### config.mk
export PLATFORM = asap7
export DESIGN_NAME = booth_mult_seq
export DESIGN_NICKNAME = d
export VERILOG_FILES = /design/src/rtl/booth_pkg.sv /design/src/rtl/booth_addsub.sv /design/src/rtl/booth_mult_seq.sv
export SDC_FILE = /design/constraint.sdc
export NUM_CORES = 1
export LEC_CHECK = 0
export ABC_AREA = 1
export BUFFER_PORTS_ARGS = -buffer_cell BUFx4_ASAP7_75t_R
export CAP_MARGIN = 20
export CELL_PAD_IN_SITES_DETAIL_PLACEMENT = 2
export CELL_PAD_IN_SITES_GLOBAL_PLACEMENT = 2
export CORE_MARGIN = 1.5
export CORE_UTILIZATION = 37
export CORNER = TC
export CTS_BUF_LIST = BUFx8_ASAP7_75t_R
export CTS_CLUSTER_SIZE = 40
export DETAILED_ROUTE_END_ITERATION = 8
export GPL_TIMING_DRIVEN = 0
export PLACE_DENSITY_LB_ADDON = 0.08
export SETUP_SLACK_MARGIN = 5.0
export SLEW_MARGIN = 15
export SYNTH_ARGS = -nofsm -noshare
export SYNTH_HDL_FRONTEND = slang
export SYNTH_HIERARCHICAL = 1
export SYNTH_MINIMUM_KEEP_SIZE = 0
export SYNTH_SLANG_ARGS = --single-unit
### constraint.sdc
# times in ps, capacitances in fF
create_clock -name clk -period 420 [get_ports clk]
set_input_delay 21 -clock clk [delete_from_list [all_inputs] [get_ports clk]]
set_output_delay 21 -clock clk [all_outputs]
set_load 5 [all_outputs]
### src/rtl/booth_pkg.sv
// rtl/booth_pkg.sv - shared types and Booth step decode for booth_mult_seq
package booth_pkg;

  typedef enum logic [1:0] {
    IDLE = 2'd0,
    RUN  = 2'd1,
    DONE = 2'd2
  } state_e;

  // Codes match the {Q[0],Qm1} pair; 2'b11 collapses to NOP in booth_decode.
  localparam logic [1:0] BOOTH_NOP = 2'b00;
  localparam logic [1:0] BOOTH_ADD = 2'b01;
  localparam logic [1:0] BOOTH_SUB = 2'b10;

  function automatic logic [1:0] booth_decode(input logic q0, input logic qm1);
    return (q0 ^ qm1) ? {q0, qm1} : BOOTH_NOP;
  endfunction

endpackage

### src/rtl/booth_addsub.sv
// rtl/booth_addsub.sv - combinational add/subtract/pass for one Booth step
module booth_addsub
  import booth_pkg::*;
#(
  parameter int W = 9
) (
  input  logic [W-1:0] a_i,
  input  logic [W-1:0] b_i,
  input  logic [1:0]   op_i,
  output logic [W-1:0] y_o
);

  always_comb begin
    case (op_i)
      BOOTH_ADD: y_o = a_i + b_i;
      BOOTH_SUB: y_o = a_i - b_i;
      default:   y_o = a_i;
    endcase
  end

endmodule

### src/rtl/booth_mult_seq.sv
// rtl/booth_mult_seq.sv - sequential radix-2 Booth multiplier with start/busy/done
// Defining BOOTH_UNSIGNED_EN adds the is_signed port and unsigned operation.
module booth_mult_seq
  import booth_pkg::*;
#(
  parameter int WIDTH = 8
) (
  input  logic               clk,
  input  logic               rst_n,
  input  logic               start,
  input  logic [WIDTH-1:0]   data_q,
  input  logic [WIDTH-1:0]   data_m,
`ifdef BOOTH_UNSIGNED_EN
  input  logic               is_signed,
`endif
  output logic               busy,
  output logic               done,
  output logic [2*WIDTH-1:0] product
);

  localparam int AW = WIDTH + 1;
`ifdef BOOTH_UNSIGNED_EN
  localparam int QW = WIDTH + 1;
`else
  localparam int QW = WIDTH;
`endif
  localparam int PW = 2 * WIDTH;
  localparam int CW = $clog2(WIDTH + 2);

  state_e        state_q, state_d;
  logic [AW-1:0] a_q, m_q, a_sum, a_sh, m_ld;
  logic [QW-1:0] q_q, q_sh, q_ld;
  logic          qm1_q, qm1_sh;
  logic [CW-1:0] cnt_q, n_ld;
  logic [PW-1:0] product_q, product_d;
  logic [1:0]    op;
  logic          load, step, last;
`ifdef BOOTH_UNSIGNED_EN
  logic          sgn_q;
`endif

  assign op   = booth_decode(q_q[0], qm1_q);
  assign last = (cnt_q == CW'(1));

  booth_addsub #(.W(AW)) u_addsub (
    .a_i  (a_q),
    .b_i  (m_q),
    .op_i (op),
    .y_o  (a_sum)
  );

  // Arithmetic right shift of {A',Q,Qm1}: the sign of A' is replicated.
  assign {a_sh, q_sh, qm1_sh} = {a_sum[AW-1], a_sum, q_q};

`ifdef BOOTH_UNSIGNED_EN
  assign m_ld = {is_signed & data_m[WIDTH-1], data_m};
  assign q_ld = {is_signed & data_q[WIDTH-1], data_q};
  assign n_ld = is_signed ? CW'(WIDTH) : CW'(WIDTH + 1);
  // Signed runs stop one shift short, so the low product bits sit one place up in Q.
  assign product_d = sgn_q ? PW'({a_sh, q_sh[QW-1:1]}) : PW'({a_sh, q_sh});
`else
  assign m_ld = {data_m[WIDTH-1], data_m};
  assign q_ld = data_q;
  assign n_ld = CW'(WIDTH);
  assign product_d = PW'({a_sh, q_sh});
`endif

  always_comb begin
    state_d = state_q;
    load    = 1'b0;
    step    = 1'b0;
    case (state_q)
      IDLE: begin
        if (start) begin
          load    = 1'b1;
          state_d = RUN;
        end
      end
      RUN: begin
        step = 1'b1;
        if (last) state_d = DONE;
      end
      DONE: begin
        load    = start;
        state_d = start ? RUN : IDLE;
      end
      default: state_d = IDLE;
    endcase
  end

  always_ff @(posedge clk or negedge rst_n) begin
    if (!rst_n) begin
      state_q   <= IDLE;
      a_q       <= '0;
      m_q       <= '0;
      q_q       <= '0;
      qm1_q     <= 1'b0;
      cnt_q     <= '0;
      product_q <= '0;
`ifdef BOOTH_UNSIGNED_EN
      sgn_q     <= 1'b0;
`endif
    end else begin
      state_q <= state_d;
      if (load) begin
        a_q   <= '0;
        m_q   <= m_ld;
        q_q   <= q_ld;
        qm1_q <= 1'b0;
        cnt_q <= n_ld;
`ifdef BOOTH_UNSIGNED_EN
        sgn_q <= is_signed;
`endif
      end else if (step) begin
        a_q   <= a_sh;
        q_q   <= q_sh;
        qm1_q <= qm1_sh;
        cnt_q <= cnt_q - CW'(1);
        if (last) product_q <= product_d;
      end
    end
  end

  assign busy    = (state_q == RUN);
  assign done    = (state_q == DONE);
  assign product = product_q;

endmodule

==> results of run 1 <==
## cells by family (layout without fill, tap and decap cells)
kind of cell               Yosys count  count (layout)  synth area share, %
xor gates and xnor gates            11              11                 3.88
DFF                                 47              47                 38.5
and+or+nand+nor                     78              78                 18.2
buffers and inverters               90             151                 10.6
adders and majority gates            2               2                0.882
other                                1              47               0.0945
AOI/OAI and AO/OA                  111             111                 27.9
## through the flow
stage / instances / area (µm²)
final: 527 / 57.1
after detailed placement: 501 / 54.2
after floorplan: 386 / 48.3
after global routing: 527 / 57.1
after global placement: 501 / 54.2
after CTS: 523 / 56.6
## layout by cell type, fill, tap and decap left out, types with 12 or more instances in the layout
| cell type | n |
|---|---|
| BUFx3 | 12 |
| NOR2x1 | 25 |
| BUFx2 | 14 |
| INVx1 | 71 |
| NAND2x1 | 15 |
| AOI21x1 | 21 |
| OAI21x1 | 48 |
| BUFx4 | 35 |
| DFFASRHQNx1 | 47 |
| TIEHIx1 | 47 |
| AO21x1 | 16 |
## what timing repair did
action / CTS / global route
pin swaps: 1 / 6
gates resized for setup: 0 / 2
setup endpoints to repair: 8 / 8
endpoints found under the hold margin: 55 / 0
hold buffers: 9 / 0
setup buffers: 5 / 4
## flip-flops by register name (all words and copies together) (netlist names)
name     flops
q_q          8
qm1_q        1
m_q          8
state_q      2
a_q          8
product     16
cnt_q        4
## worst min path at each step
| stage | from | to | cells after the start |
|---|---|---|---|
| 5_1_grt | rst_n | product[10] | 2 |
| 6_report | rst_n | product[10] | 2 |
| 3_3_place_gp | rst_n | product[10] | 1 |
| 2_1_floorplan | rst_n | a_q[0] | 0 |
| 3_5_place_dp | rst_n | product[10] | 1 |
| 4_1_cts | rst_n | product[10] | 2 |
## critical path, stage by stage (launching register included)
cell	delay, ps
DFFASRHQNx1	62
INVx1	20
NOR2x1	24
NOR2x2	17
NOR2x1	12
XOR2x2	38
FAx1	25
BUFx3	29
FAx1	22
INVx1	19
NAND3x1	25
OAI21x1	16
XNOR2x2	31
AO21x1	23
INVx1	13
OAI21x1	13
## cell type report
class | instances | area (µm²) | share of cell area (%)
Multi-Input combinational cell | 202 | 23.5 | 41.3
Sequential cell | 47 | 17.8 | 31.2
Timing Repair Buffer | 53 | 5.02 | 8.79
Inverter | 79 | 3.63 | 6.36
Tap cell | 80 | 2.33 | 4.09
Tie cell | 47 | 2.06 | 3.60
Buffer | 11 | 1.30 | 2.27
Clock buffer | 5 | 0.875 | 1.53
Clock inverter | 3 | 0.481 | 0.843
## metal layers
layer | vias to the layer above | GRT usage, % | part of all wire (%)
M3 | 83 | 12.8 | 52
M4 | 26 | 1.66 | 3.8
M2 | 1806 | 13.7 | 42
M5 | 0 | 1.35 | 2.3
M6 | 0 | 0 | 0
M1 | 1232 | - | -
M7 | - | 0 | 0
==> results, run 1 <==
- The run finished with clean final reports.
- In this run the worst setup path begins at q_q[0].
- Setup violations remaining at the end of the flow were counted as 0.
- The most critical setup path has its endpoint at product[12].
- Ranked by instance count, the synthesized netlist is headed by INVx1, OAI21x1, DFFASRHQNx1, NOR2x1, AOI21x1.
- The number of rows in the core area is 40.
- The number of DRC markers in iteration 0 is 33.
- The post-layout net count is about 470.
- In this run the critical register-to-register path is launched from q_q[0].
- The final wirelength is ~960 µm.
- Setup repair after global routing could not meet its margin everywhere.
- The TritonCTS clock tree is built.
- Data arrives at the worst endpoint at approximately 440 ps.
- The worst-case clock skew is 3.53 ps.
- The via count of the first global-routing pass is 3181.
- The final core utilization is between 40 and 50%.
- The total number of vias is around 3100.
- The routed via count divided by cell count is about 6.
- The smallest setup slack after layout is approximately 12 ps.
- The worst pin sits at a relative slew slack of between 60% and 70%.
- From bottom edge to top edge, the die measures ~14 µm.
- The count of H-tree levels built during CTS is 2.
- The I/O pin count is 37.
- The leading area contributor after synthesis is DFFASRHQNx1.
- STA classifies the critical path endpoint as a register.
- Measured along the x axis, the die boundary spans approximately 14 µm.
- The clock period minus final worst setup slack is between 400 and 500 ps.
- The all-layer global routing usage is between 6 and 7%.
- The average instance in the mapped netlist occupies between 0.1 and 0.15 µm².
- The post-route netlist has 28.9% of its cells at a drive strength greater than 1.
- The number of antenna diodes in the final layout is 0.
- After synthesis, the largest area contributor takes up around 39% of total cell area.
- Static timing analysis puts the maximum clock frequency at between 2000 and 2500 MHz.
- CTS saw 47 sinks.
- The largest buffer count on any clock path is 2.
- After detailed routing, the M3 layer carries 498 µm of wire.
- The synthesized netlist occupies a cell area of 46.3 µm².
- The initial utilization of the core area, before any placement, comes to approximately two fifths.
- The insertion delay of the later-clocked pin in the worst-skew pair is slightly above 50 ps.
- The detail route stage leaves a number of antenna-violating nets equal to 0.
- The total count of max-transition violations in the final report is 0.
- The max-capacitance violation count is 0.
- Among all cell types in the netlist, the one instantiated most often is INVx1.
- During placement, the flow inserted port buffers numbering 35.
- In the synthesized netlist the async set-or-reset flop fraction comes to 100%.
- Yosys printed 33 warnings.
- The M4 wire length is between 30 and 40 µm.
- The detailed router put a total of approximately 400 µm of wire on M2.
- Buffers inserted during clock tree synthesis total 5.
- Of the synthesized area, sequential elements account for about 39%.
- The count of mapped cells out of synthesis is 340.
- In this run the worst hold path is classified as in -> async.
- The global placer's final weighted congestion is 0.518.
- The critical path is of the reg -> reg type.
- The final hold violation count is 0.
- The die covers 201 µm².
- For this run the aggregate overflow at the end of global routing stands at 0.
- The global-route wire length before repair is between 1500 and 2000 µm.
- The final clock period utilization by the worst path is between 90% and 100%.
- The endpoint of the lowest-slack register-to-register path is product[12].
- The register-to-register setup slack is 12 ps.
- By area the synthesized netlist is led by DFFASRHQNx1, OAI21x1, INVx1, AOI21x1, NOR2x1.
- The critical-path maximum fanout is 3.
- The core footprint is about 120 µm².
- CTS placed an instance of BUFx8 at the clock tree root.
- The clock-pin slew on the worst setup and hold paths is slightly below 20 ps.
- The average routed wire per standard cell is 1.83 µm.
- The number of different library cells in the post-synthesis netlist is 35.
- Across all hold checks on the routed design, the worst slack comes to 0.818 ps.
- Prior to clock tree synthesis, the placed netlist has a worst setup slack of -34.9 ps.
- From synthesis to final layout, the design area changed by 23.3%.
- The transition time at the pin with the least slew margin is ~130 ps.
- Entering global routing, the biggest net connects 48 pins.
- Among all flip-flop cells after synthesis, the most frequent one is DFFASRHQNx1.
- The number of optimization iterations in the first detailed-route pass is 3.
- Counting cells, the worst reg-to-reg path comes to 15.
- The layout has roughly 800 filler cells.
- At the worst endpoint, the required time is between 400 and 500 ps.
- The placed wire-length estimate is approximately 760 µm.
- STA classifies the critical path startpoint as a register.
- The count of unresolved DRC violations after routing is 0.
- The setup TNS is 0 ps.
- The synthesized design contains 47 register bits.
Power of run 1 is left out: the tool's default activity adds up to more than one toggle a clock period on the data nets, which glitch-free logic cannot reach.
==> run 2, diff against run 1 <==
--- a/config.mk
+++ b/config.mk
@@ -18,6 +18,7 @@
 export DETAILED_ROUTE_END_ITERATION = 8
 export GPL_TIMING_DRIVEN = 0
 export PLACE_DENSITY_LB_ADDON = 0.08
+export REMOVE_ABC_BUFFERS = 1
 export SETUP_SLACK_MARGIN = 5.0
 export SLEW_MARGIN = 15
 export SYNTH_ARGS = -nofsm -noshare
==> results, run 2 (synthesis gave the netlist of run 1 again) <==
- The total of endpoints with negative setup slack in the final report is 0 (unchanged).
- Commonest cells after routing, fill and taps aside: INVx1, OAI21x1, DFFASRHQNx1, TIEHIx1, BUFx4 (unchanged).
- The core footprint is 120 µm² (unchanged).
- The number of clock buffers inserted by TritonCTS is 5 (unchanged).
- The total count of max-transition violations in the final report is 0 (unchanged).
- The via count of the first global-routing pass is 3186 (was 3181).
- The total of fill cells in the finished design is 805 (was 801).
- The commonest non-fill, non-tap cell in the layout is INVx1 (unchanged).
- The critical-path maximum fanout was 3 (unchanged).
- The clock-pin slew on the worst setup and hold paths came to 21 ps (was 19 ps).
- The die extent in x is 14.2 µm (unchanged).
- The final clock period utilization by the worst path is 97.0% (was 97.2%).
- The type of origin of the critical path is a register (unchanged).
- The cell total after placement was 491 (was 501).
- The number of rows in the core area is 40 (unchanged).
- The area used by sequential logic in the layout is 17.8 µm² (unchanged).
- The fraction of final layout cells with drive strength greater than 1 was 26.8% (was 28.9%).
- The worst slew margin relative to its limit is 57.2% (was 60.1%).
- The routed via count divided by cell count is 6.06 (was 5.97).
- The wire length on M2 came to 372 µm (was 404 µm).
- The I/O pin count was 37 (unchanged).
- The initial core utilization is 38.5% (unchanged).
- The total number of vias is 3134 (was 3147).
- The final hold violation count is 0 (unchanged).
- The worst-case clock skew came to 2.92 ps (was 3.53 ps).
- The total congestion overflow after global routing is 0 (unchanged).
- The insertion delay of the later-clocked pin in the worst-skew pair is 51 ps (about the same).
- The transition time at the pin with the least slew margin is 137 ps (was 128 ps).
- Status: finished clean (unchanged).
- The number of DRC markers in iteration 0 is 45 (was 33).
- The number of gates on the worst path with buffers counted was 15 (unchanged).
- The global placer's final weighted congestion came to 0.509 (was 0.518).
- The total inserted antenna cells is 0 (unchanged).
- The TritonCTS clock tree is built (unchanged).
- The kind of end point of the critical path is a register (unchanged).
- The area growth from synthesis to final layout came to 20.7% (was 23.3%).
- The top achievable clock speed was 2450 MHz (about the same).
- The die area is 201 µm² (unchanged).
- The pin count of the biggest net entering global routing is 48 (unchanged).
- The count of non-filler cells in the finished layout came to 517 (was 527).
- The M4 wire length came to 36 µm (was 37 µm).
- The global-route wire length before repair is 1540 µm (was 1560 µm).
- The average routed wire per standard cell is 1.80 µm (was 1.83 µm).
- The clock tree root driver cell is BUFx8 (unchanged).
- The amount of wire on M3 after detailed routing is 495 µm (was 498 µm).
- The height of the chip came to 14.2 µm (unchanged).
- The clock net sink count is 47 (unchanged).
- The count of port buffers added during placement is 36 (was 35).
- The highest routed metal layer is M5 (unchanged).
- The area taken by multi-input logic gates is 23.5 µm² (about the same).
- The remaining number of nets flagged by the antenna check after routing came to 0 (unchanged).
- The post-layout net count is 457 (was 467).
- The reg-to-reg startpoint is q_q[0] (unchanged).
- The count of H-tree levels built during CTS is 2 (unchanged).
- The quantity of gates resized following cts is 0 (unchanged).
- The clock period minus final worst setup slack is 408 ps (about the same).
- The family of cells with the greatest summed delay on the critical path is buffers and inverters (unchanged).
- The all-layer global routing usage was 6.01% (was 6.10%).
- The worst endpoint data arrival time came to 439 ps (was 441 ps).
- The maximum cell stage delay along the critical path is 70 ps (was 62 ps).
- The number of optimization iterations in the first detailed-route pass is 2 (was 3).
- The final wirelength is 933 µm (was 962 µm).
- The critical path buffer and inverter count is 4 (unchanged).
- The start-to-end type of the worst setup path is reg -> reg (unchanged).
- The register-to-register setup slack is 12 ps (about the same).
- The library cell appearing most often on the critical path is INVx1 (unchanged).
- The depth of the worst register-to-register path was 15 (unchanged).
- The largest buffer count on any clock path is 2 (unchanged).
- Chain of cells forming the critical path: INVx1 > NOR2x1 > NOR2x2 > NOR2x1 > XOR2x2 > FAx1 > BUFx3 > FAx1 > INVx1 > NAND3x1 > OAI21x1 > XNOR2x2 > AO21x1 > INVx1 > OAI21x1 (unchanged).
- The cell with the biggest individual delay on the critical path is DFFASRHQNx1 (unchanged).
- The count of unresolved DRC violations after routing is 0 (unchanged).
- The kind of path behind the tightest hold check is in -> async (unchanged).
- The placed wire-length estimate is 707 µm (was 758 µm).
- RSZ-0062 raised after global routing: true (unchanged).
- The number of flip-flops under the largest register name is 16 (unchanged).
- The endpoint of the lowest-slack register-to-register path is product[12] (unchanged).
- The data required time at the worst endpoint is 452 ps (was 453 ps).
- The max-capacitance violation count was 0 (unchanged).
run 2: stage by stage:
stage | instance area (µm²) | hold WS, ps | utilization (%) | setup TNS (ps) | worst slack (ps)
floorplan | 47.0 | -0.163 | - | -7.69 | -7.69
global placement | 53.0 | 48.2 | 44.1 | -143 | -33.0
detailed placement | 53.0 | 47.7 | 44.1 | -167 | -35.9
CTS | 55.6 | 6.24 | 46.3 | 0 | 5.22
global route | 55.9 | 3.68 | 46.5 | -32.9 | -8.70
finish | 55.9 | 3.66 | 46.5 | 0 | 12.5
run 2: metal layers:
metal  vias up  global-route usage (%)
M1        1211                       -
M2        1802                    13.0
M3          91                    13.1
M4          30                    1.38
M5           0                    1.49
M6           0                       0
M7           -                       0
run 2: worst max-delay path by stage:
stage	startpoint	end	slack, ps
floorplan	q_q[0]	product[15]	-8
global placement	q_q[0]	product[15]	-33
detailed placement	q_q[0]	product[15]	-36
CTS	q_q[0]	product[12]	5
global route	q_q[0]	product[14]	-9
finish	q_q[0]	product[12]	12
run 2: layout make-up:
cell class	instances	share of cell area [%]
Clock inverter	3	0.992
Tie cell	47	3.68
Clock buffer	5	1.57
Multi-Input combinational cell	202	42.1
Tap cell	80	4.18
Sequential cell	47	31.9
Inverter	79	6.47
Timing Repair Buffer	54	9.16
run 2: what timing repair did:
action                                  in CTS  in global routing
pin swaps                                    2                 11
endpoints found under the setup margin       8                  7
setup buffers                                6                  3
hold buffers                                 9                  0
hold endpoints to repair                    55                  0
Power of run 2 is left out for the same reason.
==> run 3, diff against run 2 <==
--- a/config.mk
+++ b/config.mk
@@ -7,7 +7,7 @@
 export LEC_CHECK = 0
 export ABC_AREA = 1
 export BUFFER_PORTS_ARGS = -buffer_cell BUFx4_ASAP7_75t_R
-export CAP_MARGIN = 20
+export CAP_MARGIN = 30
 export CELL_PAD_IN_SITES_DETAIL_PLACEMENT = 2
 export CELL_PAD_IN_SITES_GLOBAL_PLACEMENT = 2
 export CORE_MARGIN = 1.5
@@ -17,6 +17,7 @@
 export CTS_CLUSTER_SIZE = 40
 export DETAILED_ROUTE_END_ITERATION = 8
 export GPL_TIMING_DRIVEN = 0
+export MAX_ROUTING_LAYER = M5
 export PLACE_DENSITY_LB_ADDON = 0.08
 export REMOVE_ABC_BUFFERS = 1
 export SETUP_SLACK_MARGIN = 5.0
==> constraint.sdc (replaced) <==
# times in ps, capacitances in fF
create_clock -name clk -period 420 [get_ports clk]
set_input_delay 84 -clock clk [delete_from_list [all_inputs] [get_ports clk]]
set_output_delay 84 -clock clk [all_outputs]
set_load 5 [all_outputs]
==> results, run 3 (synthesis gave the netlist of run 1 again) <==
- The final clock period utilization by the worst path is 96.9% (was 97.0%).
- The insertion delay of the later-clocked pin in the worst-skew pair is 51 ps (about the same).
- The clock-pin slew on the worst setup and hold paths is 21 ps (about the same).
- Commonest cells after routing, fill and taps aside: INVx1, OAI21x1, DFFASRHQNx1, TIEHIx1, BUFx4 (unchanged).
- The data required time at the worst endpoint is 452 ps (about the same).
- The count of H-tree levels built during CTS is 2 (unchanged).
- The global-route wire length before repair is 1520 µm (was 1540 µm).
- The commonest non-fill, non-tap cell in the layout was INVx1 (unchanged).
- The number of DRC markers in iteration 0 is 51 (was 45).
- The die area is 201 µm² (unchanged).
- The placement-stage cell area came to 53.0 µm² (unchanged).
- The area growth from synthesis to final layout came to 19.3% (was 20.7%).
- The max-capacitance violation count came to 0 (unchanged).
- The number of flip-flops under the largest register name came to 16 (unchanged).
- The count of port buffers added during placement was 36 (unchanged).
- The initial core utilization is 38.5% (unchanged).
- The via count of the first global-routing pass is 3155 (was 3186).
- The total inserted antenna cells is 0 (unchanged).
- The pin count of the biggest net entering global routing was 48 (unchanged).
- Status: finished clean (unchanged).
- The setup TNS is 0 ps (unchanged).
- The fraction of final layout cells with drive strength greater than 1 is 25.2% (was 26.8%).
- The post-layout net count was 448 (was 457).
- The highest routed metal layer is M5 (unchanged).
- The TritonCTS clock tree was built (unchanged).
- The critical-path maximum fanout is 3 (unchanged).
- The I/O pin count is 37 (unchanged).
- The global placer's final weighted congestion was 0.516 (was 0.509).
- The remaining number of nets flagged by the antenna check after routing came to 0 (unchanged).
- The type of origin of the critical path is a register (unchanged).
- The average routed wire per standard cell is 1.82 µm (was 1.80 µm).
- The area used by sequential logic in the layout came to 17.8 µm² (unchanged).
- The number of rows in the core area is 40 (unchanged).
- The core footprint is 120 µm² (unchanged).
- The final hold violation count is 0 (unchanged).
- The amount of wire on M3 after detailed routing is 476 µm (was 495 µm).
- The total number of vias is 3109 (was 3134).
- The kind of path behind the tightest hold check is in -> async (unchanged).
- The worst slew margin relative to its limit is 57.0% (was 57.2%).
- The final instance area is 55.2 µm² (was 55.9 µm²).
- The start-to-end type of the worst setup path is reg -> reg (unchanged).
- The number of optimization iterations in the first detailed-route pass is 2 (unchanged).
- The routed via count divided by cell count came to 6.12 (was 6.06).
- The placed wire-length estimate is 707 µm (unchanged).
- The total count of max-transition violations in the final report came to 0 (unchanged).
- The total of endpoints with negative setup slack in the final report is 0 (unchanged).
- The worst hold slack across all endpoints is 47.7 ps (was 3.66 ps).
- The clock net sink count is 47 (unchanged).
- The clock period minus final worst setup slack is 407 ps (was 408 ps).
- The transition time at the pin with the least slew margin is 138 ps (was 137 ps).
- The all-layer global routing usage is 7.76% (was 6.01%).
- The wire length on M2 is 371 µm (was 372 µm).
- The die extent in x is 14.2 µm (unchanged).
- The top achievable clock speed came to 2460 MHz (was 2450 MHz).
- RSZ-0062 raised after global routing: true (unchanged).
- The height of the chip was 14.2 µm (unchanged).
- The largest buffer count on any clock path is 2 (unchanged).
- The kind of end point of the critical path is a register (unchanged).
- The total of fill cells in the finished design was 792 (was 805).
- The total congestion overflow after global routing is 0 (unchanged).
- The final wirelength is 924 µm (was 933 µm).
- The number of clock buffers inserted by TritonCTS is 5 (unchanged).
- The M4 wire length is 35 µm (was 36 µm).
- The count of unresolved DRC violations after routing is 0 (unchanged).
- The worst-case clock skew was 2.87 ps (was 2.92 ps).
- The area taken by multi-input logic gates was 23.5 µm² (unchanged).
- The worst endpoint data arrival time was 439 ps (about the same).
- The clock tree root driver cell is BUFx8 (unchanged).
- The quantity of gates resized following cts is 0 (unchanged).
run 3: cell types whose count changed in the layout (fill, tap and decap cells not counted):
cell   change
BUFx2      -9
run 3: final timing paths:
check / startpoint / to / slack, ps / cells after the start
max in group asynchronous: rst_n / m_q[6] / 337 / 1
hold / removal: rst_n / q_q[3] / 48 / 1
min in group clk: q_q[1] / product[0] / 56 / 1
setup / recovery: q_q[0] / product[12] / 13 / 15
setup reg to reg: q_q[0] / product[12] / 13 / 15
hold reg to reg: q_q[1] / product[0] / 56 / 1
run 3: final cells by class:
| class | instances | share of cell area, % |
|---|---|---|
| Multi-Input combinational cell | 202 | 42.6 |
| Sequential cell | 47 | 32.3 |
| Timing Repair Buffer | 45 | 8.08 |
| Inverter | 79 | 6.55 |
| Tap cell | 80 | 4.23 |
| Tie cell | 47 | 3.72 |
| Clock buffer | 5 | 1.58 |
| Clock inverter | 3 | 1.00 |
run 3: timing repair:
| item | in CTS | in global routing |
|---|---|---|
| hold endpoints to repair | 0 | 0 |
| hold buffers | 0 | 0 |
| setup buffers | 6 | 3 |
| endpoints found under the setup margin | 8 | 7 |
| pin swaps | 2 | 11 |
run 3: through the flow:
stage	cells	util, %	setup slack [ps]
after detailed placement	491	44.1	-36.0
after global routing	508	45.9	-8.82
after CTS	505	45.7	5.14
after global placement	491	44.1	-33.1
final	508	45.9	12.8
after floorplan	375	-	-7.69
run 3: layer usage:
metal	track usage (%)	up-vias
M7	-	-
M6	-	0
M5	1.95	0
M4	1.24	30
M3	12.5	97
M2	13.1	1789
M1	-	1193
run 3: worst max-delay path, cell delays in order, from the launching register on:
cell and delay [ps]:
DFFASRHQNx1 70, INVx1 21, NOR2x1 22, NOR2x2 15
NOR2x1 11, XOR2x2 38, FAx1 24, BUFx3 28
FAx1 22, INVx1 20, NAND3x1 20, OAI21x1 17
XNOR2x2 32, AO21x1 22, INVx1 12, OAI21x1 13
Power of run 3 is left out for the same reason.
